**src/rtl/lif_chain_if.sv**
```systemverilog
// Bus bundle for the LIF chain: control and stimulus toward the core, spikes and readout back.
interface lif_chain_if #(
    parameter int unsigned WIDTH       = 8,
    parameter int unsigned NUM_NEURONS = 2,
    parameter int unsigned CNT_WIDTH   = 8,
    parameter int unsigned SEL_W       = (NUM_NEURONS > 1) ? $clog2(NUM_NEURONS) : 1
);
    logic                   en;
    logic [WIDTH-1:0]       current_in;
    logic [WIDTH-1:0]       thresh;
    logic [SEL_W-1:0]       sel;
    logic [NUM_NEURONS-1:0] spikes;
    logic [WIDTH-1:0]       state_out;
    logic [CNT_WIDTH-1:0]   count_out;

    modport master (
        output en, current_in, thresh, sel,
        input  spikes, state_out, count_out
    );

    modport slave (
        input  en, current_in, thresh, sel,
        output spikes, state_out, count_out
    );
endinterface

```
**src/rtl/lif_chain.sv**
```systemverilog
// Chain of leaky integrate-and-fire neurons with a refractory FSM, saturating membranes
// and a selectable membrane readout. Optional per-neuron spike counters are built when
// LIF_SPIKE_COUNT_EN is defined; otherwise count_out is tied to zero.
module lif_chain #(
    parameter int unsigned WIDTH          = 8,
    parameter int unsigned NUM_NEURONS    = 2,
    parameter int unsigned LEAK_SHIFT     = 1,
    parameter int unsigned REFRACT_CYCLES = 2,
    parameter int unsigned CHAIN_WEIGHT   = 200,
    parameter int unsigned CNT_WIDTH      = 8
) (
    input  logic       clk,
    input  logic       rst,
    lif_chain_if.slave bus
);
    localparam int unsigned SUM_W = WIDTH + 1;
    localparam int unsigned RC_W  = (REFRACT_CYCLES > 0) ? $clog2(REFRACT_CYCLES + 1) : 1;

    localparam logic [0:0] ST_INTEG  = 1'b0;
    localparam logic [0:0] ST_REFRAC = 1'b1;

    logic [WIDTH-1:0]       v_q    [NUM_NEURONS];
    logic [WIDTH-1:0]       v_d    [NUM_NEURONS];
    logic [0:0]             st_q   [NUM_NEURONS];
    logic [0:0]             st_d   [NUM_NEURONS];
    logic [RC_W-1:0]        rcnt_q [NUM_NEURONS];
    logic [RC_W-1:0]        rcnt_d [NUM_NEURONS];
    logic [NUM_NEURONS-1:0] spk_q;
    logic [NUM_NEURONS-1:0] spk_d;

    logic [WIDTH-1:0]       cur    [NUM_NEURONS];
    logic [SUM_W-1:0]       sum    [NUM_NEURONS];
    logic [WIDTH-1:0]       v_sat  [NUM_NEURONS];
    logic [WIDTH-1:0]       state_mux;

    // Per-neuron input current, leaked membrane plus current, clamped at full scale
    always_comb begin
        cur[0] = bus.current_in;
        for (int i = 1; i < NUM_NEURONS; i++) begin
            cur[i] = spk_q[i-1] ? WIDTH'(CHAIN_WEIGHT) : '0;
        end
        for (int i = 0; i < NUM_NEURONS; i++) begin
            sum[i]   = SUM_W'(v_q[i] >> LEAK_SHIFT) + SUM_W'(cur[i]);
            v_sat[i] = sum[i][WIDTH] ? '1 : sum[i][WIDTH-1:0];
        end
    end

    // Next-state logic: integrate/fire and refractory countdown; hold everything when disabled
    always_comb begin
        v_d    = v_q;
        st_d   = st_q;
        rcnt_d = rcnt_q;
        spk_d  = '0;
        if (bus.en) begin
            for (int i = 0; i < NUM_NEURONS; i++) begin
                case (st_q[i])
                    ST_INTEG: begin
                        if (v_q[i] >= bus.thresh) begin
                            spk_d[i]  = 1'b1;
                            v_d[i]    = '0;
                            rcnt_d[i] = RC_W'(REFRACT_CYCLES);
                            st_d[i]   = (REFRACT_CYCLES == 0) ? ST_INTEG : ST_REFRAC;
                        end else begin
                            v_d[i] = v_sat[i];
                        end
                    end
                    ST_REFRAC: begin
                        v_d[i]    = '0;
                        rcnt_d[i] = rcnt_q[i] - RC_W'(1);
                        if (rcnt_q[i] == RC_W'(1)) begin
                            st_d[i] = ST_INTEG;
                        end
                    end
                    default: begin
                        st_d[i] = ST_INTEG;
                    end
                endcase
            end
        end
    end

    // State registers; reset wins over enable and any FSM state
    always_ff @(posedge clk) begin
        if (rst) begin
            for (int i = 0; i < NUM_NEURONS; i++) begin
                v_q[i]    <= '0;
                st_q[i]   <= ST_INTEG;
                rcnt_q[i] <= '0;
            end
            spk_q <= '0;
        end else begin
            v_q    <= v_d;
            st_q   <= st_d;
            rcnt_q <= rcnt_d;
            spk_q  <= spk_d;
        end
    end

    // Membrane readout of the selected neuron; out-of-range selections read as zero
    always_comb begin
        state_mux = '0;
        if (32'(bus.sel) < NUM_NEURONS) begin
            state_mux = v_q[bus.sel];
        end
    end

    assign bus.spikes    = spk_q;
    assign bus.state_out = state_mux;

`ifdef LIF_SPIKE_COUNT_EN
    logic [CNT_WIDTH-1:0] cnt_q [NUM_NEURONS];
    logic [CNT_WIDTH-1:0] cnt_mux;

    // Saturating spike counters, stepped on the same edge the spike flag is set
    always_ff @(posedge clk) begin
        if (rst) begin
            for (int i = 0; i < NUM_NEURONS; i++) begin
                cnt_q[i] <= '0;
            end
        end else begin
            for (int i = 0; i < NUM_NEURONS; i++) begin
                if (spk_d[i] && (cnt_q[i] != '1)) begin
                    cnt_q[i] <= cnt_q[i] + CNT_WIDTH'(1);
                end
            end
        end
    end

    // Counter readout of the selected neuron
    always_comb begin
        cnt_mux = '0;
        if (32'(bus.sel) < NUM_NEURONS) begin
            cnt_mux = cnt_q[bus.sel];
        end
    end

    assign bus.count_out = cnt_mux;
`else
    assign bus.count_out = '0;
`endif
endmodule

```
**src/flat_wrapper.sv**
```systemverilog
// flat-port wrapper written by rule: the top's interface ports become plain ports
module lif_chain_flat 
#(
    parameter int unsigned WIDTH          = 8,
    parameter int unsigned NUM_NEURONS    = 2,
    parameter int unsigned LEAK_SHIFT     = 1,
    parameter int unsigned REFRACT_CYCLES = 2,
    parameter int unsigned CHAIN_WEIGHT   = 200,
    parameter int unsigned CNT_WIDTH      = 8
)
  (clk, rst, bus_en, bus_current_in, bus_thresh, bus_sel, bus_spikes, bus_state_out, bus_count_out);
  lif_chain_if #(.WIDTH(WIDTH), .NUM_NEURONS(NUM_NEURONS), .CNT_WIDTH(CNT_WIDTH)) bus_i ();
  input  logic clk;
  input  logic rst;
  input wire logic [$bits(bus_i.en)-1:0] bus_en;
  input wire logic [$bits(bus_i.current_in)-1:0] bus_current_in;
  input wire logic [$bits(bus_i.thresh)-1:0] bus_thresh;
  input wire logic [$bits(bus_i.sel)-1:0] bus_sel;
  output wire logic [$bits(bus_i.spikes)-1:0] bus_spikes;
  output wire logic [$bits(bus_i.state_out)-1:0] bus_state_out;
  output wire logic [$bits(bus_i.count_out)-1:0] bus_count_out;
  assign bus_i.en = bus_en;
  assign bus_i.current_in = bus_current_in;
  assign bus_i.thresh = bus_thresh;
  assign bus_i.sel = bus_sel;
  assign bus_spikes = bus_i.spikes;
  assign bus_state_out = bus_i.state_out;
  assign bus_count_out = bus_i.count_out;
  lif_chain #(.WIDTH(WIDTH), .NUM_NEURONS(NUM_NEURONS), .LEAK_SHIFT(LEAK_SHIFT), .REFRACT_CYCLES(REFRACT_CYCLES), .CHAIN_WEIGHT(CHAIN_WEIGHT), .CNT_WIDTH(CNT_WIDTH)) u_core (.clk(clk), .rst(rst), .bus(bus_i));
endmodule
```
**config.mk**
```make
export PLATFORM = asap7
export DESIGN_NAME = lif_chain_flat
export DESIGN_NICKNAME = d
export VERILOG_FILES = /design/src/rtl/lif_chain_if.sv /design/src/rtl/lif_chain.sv /design/src/flat_wrapper.sv
export SDC_FILE = /design/constraint.sdc
export NUM_CORES = 1
export LEC_CHECK = 0
export BUFFER_PORTS_ARGS = -buffer_cell BUFx2_ASAP7_75t_R
export CORE_MARGIN = 1.2
export CORE_UTILIZATION = 53
export CORNER = BC
export CTS_BUF_LIST = BUFx4_ASAP7_75t_R BUFx8_ASAP7_75t_R
export DETAILED_ROUTE_END_ITERATION = 6
export GPL_TIMING_DRIVEN = 0
export HOLD_SLACK_MARGIN = 15.0
export PLACE_DENSITY = 0.8
export SLEW_MARGIN = 5
export SYNTH_ARGS = -nofsm -noshare
export SYNTH_HDL_FRONTEND = slang
export SYNTH_SLANG_ARGS = --single-unit
```
**constraint.sdc**
```tcl
# times in ps, capacitances in fF
create_clock -name clk -period 210 [get_ports clk]
set_input_delay 21 -clock clk [delete_from_list [all_inputs] [get_ports clk]]
set_output_delay 21 -clock clk [all_outputs]
set_load 2 [all_outputs]
```
==> Yosys cells after proc, flatten, opt, wreduce, memory -nomap -nowiden <==
Cells that the tools add are included.
{ "classes": {"n_addsub": 4, "order_cmp": 3, "eq_ne": 4, "muxes": 20, "bitwise": 4, "reduce_logical": 4} }
{ "op_table": {"columns": ["op", "count"], "rows": [
  ["$mux 8", 8],
  ["$pmux 8 s2", 2],
  ["$add 7x8->9", 2],
  ["$ge 8x8->1", 2],
  ["$pmux 2 s2", 2],
  ["$reduce_or 3->1", 2],
  ["$eq 2x1->1 const B", 2],
  ["$mux 1", 4],
  ["$mux 2", 2],
  ["$ne 2x1->1 const B", 2],
  ["$pmux 1 s2", 2],
  ["$reduce_and 2->1", 2],
  ["$sub 2x1->2 const B", 2],
  ["$not 1->1", 3],
  ["$ge 2x2->1 const B", 1],
  ["$not 1->2", 1]
]} }
{ "word_totals": {"reg_bits": 24, "elab_cells": 47} }

==> Longest topological paths before layout <==
Gate-level depths: netlist of run 1.
{ "depth": {"word_depth": 5, "mapped_depth": 9} }

==> Worst setup path after synthesis of run 1 <==
No wires, ideal clock.
{ "synth_timing": {"kind": "reg2reg", "startpoint": "reg u_core.v_q[9] (netlist bit)", "endpoint": "reg u_core.v_q[13] (netlist bit)", "setup_ps": 15.2, "arrival_time_ps": 212.2, "t_required_ps": 194.8, "setup_slack_ps": -17.5, "stages_incl_launch_ff": 10, "n_path_buf": 0, "period_less_slack_ps": 227.5, "cell_sequence": "DFFHQNx1 INVx1 NAND2x1 FAx1 OR2x2 AOI221x1 OR5x1 AO31x2 OAI21x1 OA211x2"} }
{ "synth_via": {"elab_chain_cells": 4, "elab_cells_between_ends": 5, "cone_classes": "add/sub (1); order compare (1); mux (3)"} }
{ "synth_rtl": {"columns": ["item", "line_no", "text"], "rows": [
  ["start: declaration", "lif_chain.sv:22", "logic [WIDTH-1:0] v_q [NUM_NEURONS];"],
  ["start signal: assignment", "lif_chain.sv:92", "v_q <= v_d;"],
  ["$add 7x8->9", "lif_chain.sv:43", "sum[i] = SUM_W'(v_q[i] >> LEAK_SHIFT) + SUM_W'(cur[i]);"],
  ["$mux 8", "lif_chain.sv:44", "v_sat[i] = sum[i][WIDTH] ? '1 : sum[i][WIDTH-1:0];"],
  ["$mux 8 *", "lif_chain.sv:58", "if (v_q[i] >= bus.thresh) begin"],
  ["$pmux 8 s2 *", "lif_chain.sv:56", "case (st_q[i])"]
]} }
Every way passes the cells marked *; elsewhere a longest branch is shown, timed or not.
A chain may end at the register's enable or synchronous reset.

==> Worst setup path after layout of run 1 <==
{ "layout_timing": {"startpoint": "reg u_core.v_q[9] (netlist bit)", "endpoint": "reg u_core.v_q[14] (netlist bit)"} }
The elaborated chain is that of the path after synthesis.

==> impl_results.md, run 1 <==
* CTS tree: built
* CTS Buf Count at 3
* Placed cell count at 336
* Largest net degree at the start of global routing at 13
* Run status: finished, violations left
* N_diodes at 0
* Syn Area/Cell at 0.119 um2
* Hold slack at 18.1 ps
* Hold Path Depth at 4
* Hold Startpoint: bus_current_in[0]
* Yosys cell types at 38
* Synth Instances at 248
* Total GRT Usage at 7.37%
* Core Region at 53.9 um2
* Leakage at 22.4 nW
* Final hold viol count at 0
* H-tree depth at 1
* HPWL after DPL at 447 um
* Initial DRT Pass Iterations at 4
* Num rows at 27
* Worst Hold Endpoint: u_core.v_q[8]
* Critical Path Start Type: flip-flop
* Grt ovf at 0
* Pwr dens at 15,200 mW/mm2
* Largest area contributor in the netlist: DFFHQNx1
* Failing checks: negative setup slack
* DP Worst Slack at -33.2 ps
* Placed cell area at 33.3 um2
* Cell Area, Synth at 29.5 um2
* Die area at 97.1 um2
* Max_cap viols at 0
* # port buffers at 27
* Crit path largest cell delay at 44 ps
* Area grow syn2layout at 16.7%
* Ratio of cells with drive above 1 in the final layout at 41.5%
* Vias at 2,273
* Peak supply drop at 4.84 mV
* Routed WL per cell at 1.67 um
* CTS Root Cell: BUFx4
* Final setup violation count at 7
* Crit path kind: flip-flop to flip-flop
* Initial DRC Count at 36
* Slew HR at 84.9%
* Crit path cell chain: INVx2, NAND2x1, FAx1, OR2x2, AOI221x1, OR5x1, AO31x2, AND2x2, AOI221x1
* Final Net Count at 317
* Vias in the first global route at 2,152
* Worst Path Buf+Inv at 1
* Multi-input logic area at 19.3 um2
* Most used cell, CP: AOI221x1
* Clock buffer depth at 2
* Post-Route WL at 582 um
* Reg2Reg Depth at 9
* Sequential element share of the synthesized area at 23.8%
* Die H at 9.86 um
* Final min period at 228 ps
* Top-count cell post-synth: INVx1
* Yosys warning total at 1
* Clk sinks at 24
* Die extent in x at 9.86 um
* I/O Pins at 38
* Post-synth top flop: DFFHQNx1
* Worst setup margin at -18.4 ps
* RR Endpoint: u_core.v_q[14]
* GPL Wtd Cong at 0.522
* Post-DRT Antenna Nets at 0
* Initial Utilization at 54.6%
* Sum Neg Setup Slack at -109 ps
* CP Data Arrival Time at 256 ps
* RSZ-0062 raised after global routing: yes
* Synth cell count leaders: INVx1, DFFHQNx1, NAND2x1, AO21x1, BUFx2
* Fmax at 4380 MHz
* Asr flop ratio synth at 0%
* CP delay by family, top: simple AND/OR/NAND/NOR gates
* Peak fanout along the critical path at 7
* Final Util at 63.7%
* Slew of the pin with the lowest slew margin at 48.3 ps
* Reg clk slew, reported paths at 20 ps
* Layout Cells excl Fill at 348
* Vias per cell at 6.53
* Seq cells post-synth at 24
* Worst setup EP type: flip-flop
* Launching point of the worst reg2reg path: u_core.v_q[9]
* Worst EP required at 238 ps
* Final Cycle Share at 109%
* Clock skew at 2.04 ps
* CP max stage cell: DFFHQNx1
* Setup slack, reg-to-reg at -18 ps
* First-pass GRT wire length at 961 um
* HP Class: input port to flip-flop
* Filler cells at 327
* Post-synth top area share at 23.8%
* Fin area at 34.4 um2
* DRC viols at 0
* Synth area leaders: DFFHQNx1, NAND2x1, AO21x1
* FF/Latch Area at 7.01 um2
* Worst skew pair latency at 40 ps
* Pwr Total at 0.521 mW
* Final Max Slew Viols at 0
## flip-flops by register name, indices dropped and copies added (netlist names)
signal,cells
u_core.bus.spikes,2
u_core.st_q,2
u_core.rcnt_q,4
u_core.v_q,16
## cell type report
cell class                 count  share of cell area, %
buffer                        20                   5.17
clock buffer                   3                  0.891
inverter                      31                   4.07
multi-input combinational    172                   56.0
sequential                    24                   20.4
tap                           54                   4.58
tie                            8                   1.02
timing repair buffer          36                   7.85
## where the power goes
group / total, mW / switching (mW) / internal, mW
combinational: 0.231 / 0.108 / 0.123
clock: 0.0886 / 0.0539 / 0.0348
sequential: 0.202 / 0.0124 / 0.189
total: 0.521 / 0.174 / 0.347
## how the worst max path moves through the flow
stage / startpoint / to / slack, ps / cells past startpoint
2_1_floorplan: u_core.v_q[9] / u_core.v_q[13] / -16 / 9
3_3_place_gp: u_core.v_q[9] / u_core.v_q[8] / -32 / 9
3_5_place_dp: u_core.v_q[9] / u_core.v_q[13] / -33 / 9
4_1_cts: u_core.v_q[9] / u_core.v_q[14] / -17 / 9
5_1_grt: u_core.v_q[9] / u_core.v_q[14] / -24 / 9
6_report: u_core.v_q[9] / u_core.v_q[14] / -18 / 9
## routing by layer
layer	wire length (um)	global-route usage [%]
M7	0	0
M6	0	0
M5	13	1.25
M4	52	2.69
M3	281	14.9
M2	234	16.7
## worst min-delay path, delay by kind of cell
kind | cells | cell delay, ps
AOI/OAI and AO/OA | 2 | 20
xor gates and xnor gates | 1 | 16
buffers and inverters | 1 | 13
## placed cells by master (no fill, tap or decap), types with 2 or more instances in the layout
cell type	n
OA22x2	3
AO22x1	5
AO221x1	6
AND2x2	10
BUFx3	7
MAJx2	2
OR3x1	9
XOR2x2	8
OR2x2	11
NAND2x1	21
AOI21x1	9
BUFx6f	4
AO32x1	9
XNOR2x2	6
TIELOx1	8
NOR2x1	7
OAI22x1	2
DFFHQNx1	23
BUFx4	3
INVx1	28
OA21x2	12
OAI21x1	5
AOI221x1	3
AO31x2	2
OA211x2	3
AO21x1	20
AND4x1	2
AND3x1	8
BUFx2	45
INVx2	3
## cells by family after synthesis
| family | share of synthesized area, % |
|---|---|
| simple gates | 21.6 |
| fa+ha+maj | 1.58 |
| xor+xnor | 8.81 |
| flops | 23.8 |
| buf+inv | 10.7 |
| other cells | 0.148 |
| compound gates | 33.4 |
## what timing repair did
action / CTS / global route
setup buffers: 4 / 1
gates resized for setup: 2 / 0
endpoints found under the setup margin: 7 / 7
hold endpoints to repair: 14 / 0
hold buffers: 4 / 0
pin swaps: 6 / 4
(Power assumes the default switching activity.)
==> inputs of run 2 (changes only) <==
Settings changed: CORE_UTILIZATION 53 to 59, PLACE_DENSITY 0.8 to 0.84.
Clock period 210 ps to 218 ps, I/O delays scaled along.
==> run 2 against run 1 <==
Net effect:
- the run still ends with negative setup slack unresolved
- cell area is 0.30% higher
- total power is 2.2% lower
- setup slack better by 13 ps
- first-iteration DRC count grew 39%
- critical endpoint is now u_core.v_q[8]
==> impl_results.md, run 2 (synthesized netlist as in run 1, its figures left out) <==
* Die H at 9.47 um (-3.9%)
* M4 Use GR at 2.44% (-0.25 points)
* # port buffers at 27 (unchanged)
* GRT busiest layer: M2
* Vias at 2,353 (+3.5%)
* Commonest non-fill, non-tap cell in the layout: BUFx2
* HPWL after DPL at 447 um (about the same)
* Final setup violation count at 6 (-1)
* H-tree depth at 1 (unchanged)
* Pwr Total at 0.510 mW (-2.2%)
* Final Net Count at 318 (+0.32%)
* Num rows at 25 (-7.4%)
* Largest net degree at the start of global routing at 15 (+2)
* Initial DRC Count at 50 (+39%)
* Initial Utilization at 62.2% (+7.5 points)
* Routed WL per cell at 1.65 um (-1.2%)
* Worst setup EP type: flip-flop
* DRC viols at 0 (unchanged)
* M2 Use GR at 18.5% (+1.9 points)
* RSZ-0062 raised after global routing: yes
* Clk sinks at 24 (unchanged)
* Die area at 89.6 um2 (-7.7%)
* Final Util at 72.8% (+9.0 points)
* CTS Buf Count at 3 (unchanged)
* Leakage at 22.6 nW (+0.89%)
* Commonest non-fill, non-tap cells in the layout: BUFx2, INVx1, DFFHQNx1
* Slew of the pin with the lowest slew margin at 48.6 ps (+0.267 ps)
* Total GRT Usage at 7.96% (+0.59 points)
* Critical Path Start Type: flip-flop
* Grt ovf at 0 (unchanged)
* Worst EP required at 248 ps (+10 ps)
* Die extent in x at 9.47 um (-3.9%)
* Largest register FFs at 16 (unchanged)
* Placed cell area at 33.2 um2 (-0.35%)
* CTS tree: built
* Worst setup margin at -5.58 ps (+12.9 ps)
* Sum Neg Setup Slack at -24.8 ps (+84.5 ps)
* Placed cell count at 332 (-1.2%)
* Fin area at 34.5 um2 (+0.30%)
* DP Worst Slack at -25.5 ps (+7.67 ps)
* Biggest register: u_core.v_q
* Filler cells at 283 (-13%)
* Core Region at 47.4 um2 (-12%)
* N_diodes at 0 (unchanged)
* Crit path kind: flip-flop to flip-flop
* Clock buffer depth at 2 (unchanged)
* Ratio of cells with drive above 1 in the final layout at 42.2% (+0.73 points)
* Final hold viol count at 0 (unchanged)
* Slew HR at 84.8% (about the same)
* Final Max Slew Viols at 0 (unchanged)
* HP Class: input port to flip-flop
* GPL Wtd Cong at 0.530 (+1.5%)
* Failing checks: negative setup slack
* Final min period at 224 ps (-4.85 ps)
* CTS Root Cell: BUFx4
* Area grow syn2layout at 17.0%
* Vias per cell at 6.80 (+4.1%)
* Peak fanout along the critical path at 7 (unchanged)
* Post-DRT Antenna Nets at 0 (unchanged)
* Largest registers: u_core.v_q (16), u_core.rcnt_q (4)
* Reg clk slew, reported paths at 21 ps (about the same)
* Peak supply drop at 4.40 mV (-9.0%)
* Layout Cells excl Fill at 346 (-0.57%)
* Fmax at 4470 MHz (+2.2%)
* Worst skew pair latency at 40 ps (about the same)
* CP Data Arrival Time at 254 ps (-3 ps)
* First-pass GRT wire length at 947 um (-1.5%)
* Clock skew at 1.70 ps (-0.337 ps)
* Hold slack at 19.3 ps (+1.17 ps)
* Max_cap viols at 0 (unchanged)
* Initial DRT Pass Iterations at 4 (unchanged)
* M3 Resource Use GR at 15.7% (+0.83 points)
* Vias in the first global route at 2,139 (-0.60%)
* Run status: finished, violations left
* Pwr dens at 14,800 mW/mm2 (-2.5%)
* I/O Pins at 38 (unchanged)
* Post-Route WL at 572 um (-1.7%)
* Final Cycle Share at 103% (-6.2 points)
==> run 2: cell types whose count changed in the layout (fill, tap and decap cells not counted), sizes merged <==
cell  previous run  this run
BUF             59        60
INV             31        32
==> run 2: timing repair <==
action | CTS | global route
endpoints found under the setup margin | 7 | 7
hold buffers | 4 | 0
pin swaps | 6 | 10
gates resized for setup | 2 | 1
setup buffers | 4 | 2
endpoints found under the hold margin | 11 | 0
==> run 2: worst max-delay path: stages, from the launching register on <==
cell	delay [ps]
DFFHQNx1	44
INVx2	12
NAND2x2	8
FAx1	23
OR2x2	23
AOI221x1	16
OR5x1	33
AO31x2	23
AO21x1	20
AOI21x1	8
==> run 2: cell type report <==
| cell class | count | area [um2] | share of cell area (%) |
|---|---|---|---|
| plain buffers | 20 | 1.78 | 5.16 |
| inverters | 31 | 1.40 | 4.06 |
| clock buffers | 3 | 0.306 | 0.888 |
| flip-flops and latches | 24 | 7.01 | 20.3 |
| repair buffers | 37 | 2.78 | 8.08 |
| well taps | 50 | 1.46 | 4.23 |
| multi-input cells | 172 | 19.3 | 56.0 |
| tie cells | 8 | 0.350 | 1.01 |
| clock inverters | 1 | 0.0729 | 0.211 |
==> run 2: power by group <==
part	total [mW]	leakage [nW]	switching (mW)	internal, mW
registers	0.194	3.98	0.0119	0.182
logic	0.225	18.3	0.105	0.120
clock network	0.0908	0.277	0.0549	0.0358
==> run 2: final timing paths <==
path	from	endpoint	slack (ps)	cells past startpoint
max	u_core.v_q[9]	u_core.v_q[8]	-6	9
min reg2reg	u_core.rcnt_q[1]	u_core.rcnt_q[1]	42	1
max reg2reg	u_core.v_q[9]	u_core.v_q[8]	-6	9
min	bus_current_in[0]	u_core.v_q[8]	19	4
==> run 2: routing by layer <==
| layer | vias up | part of all wire, % | routed length (um) |
|---|---|---|---|
| M6 | 0 | 0 | 0 |
| M7 | - | 0 | 0 |
| M1 | 941 | - | - |
| M3 | 126 | 47 | 271 |
| M2 | 1263 | 41 | 234 |
| M4 | 23 | 8.4 | 48 |
| M5 | 0 | 3.0 | 17 |
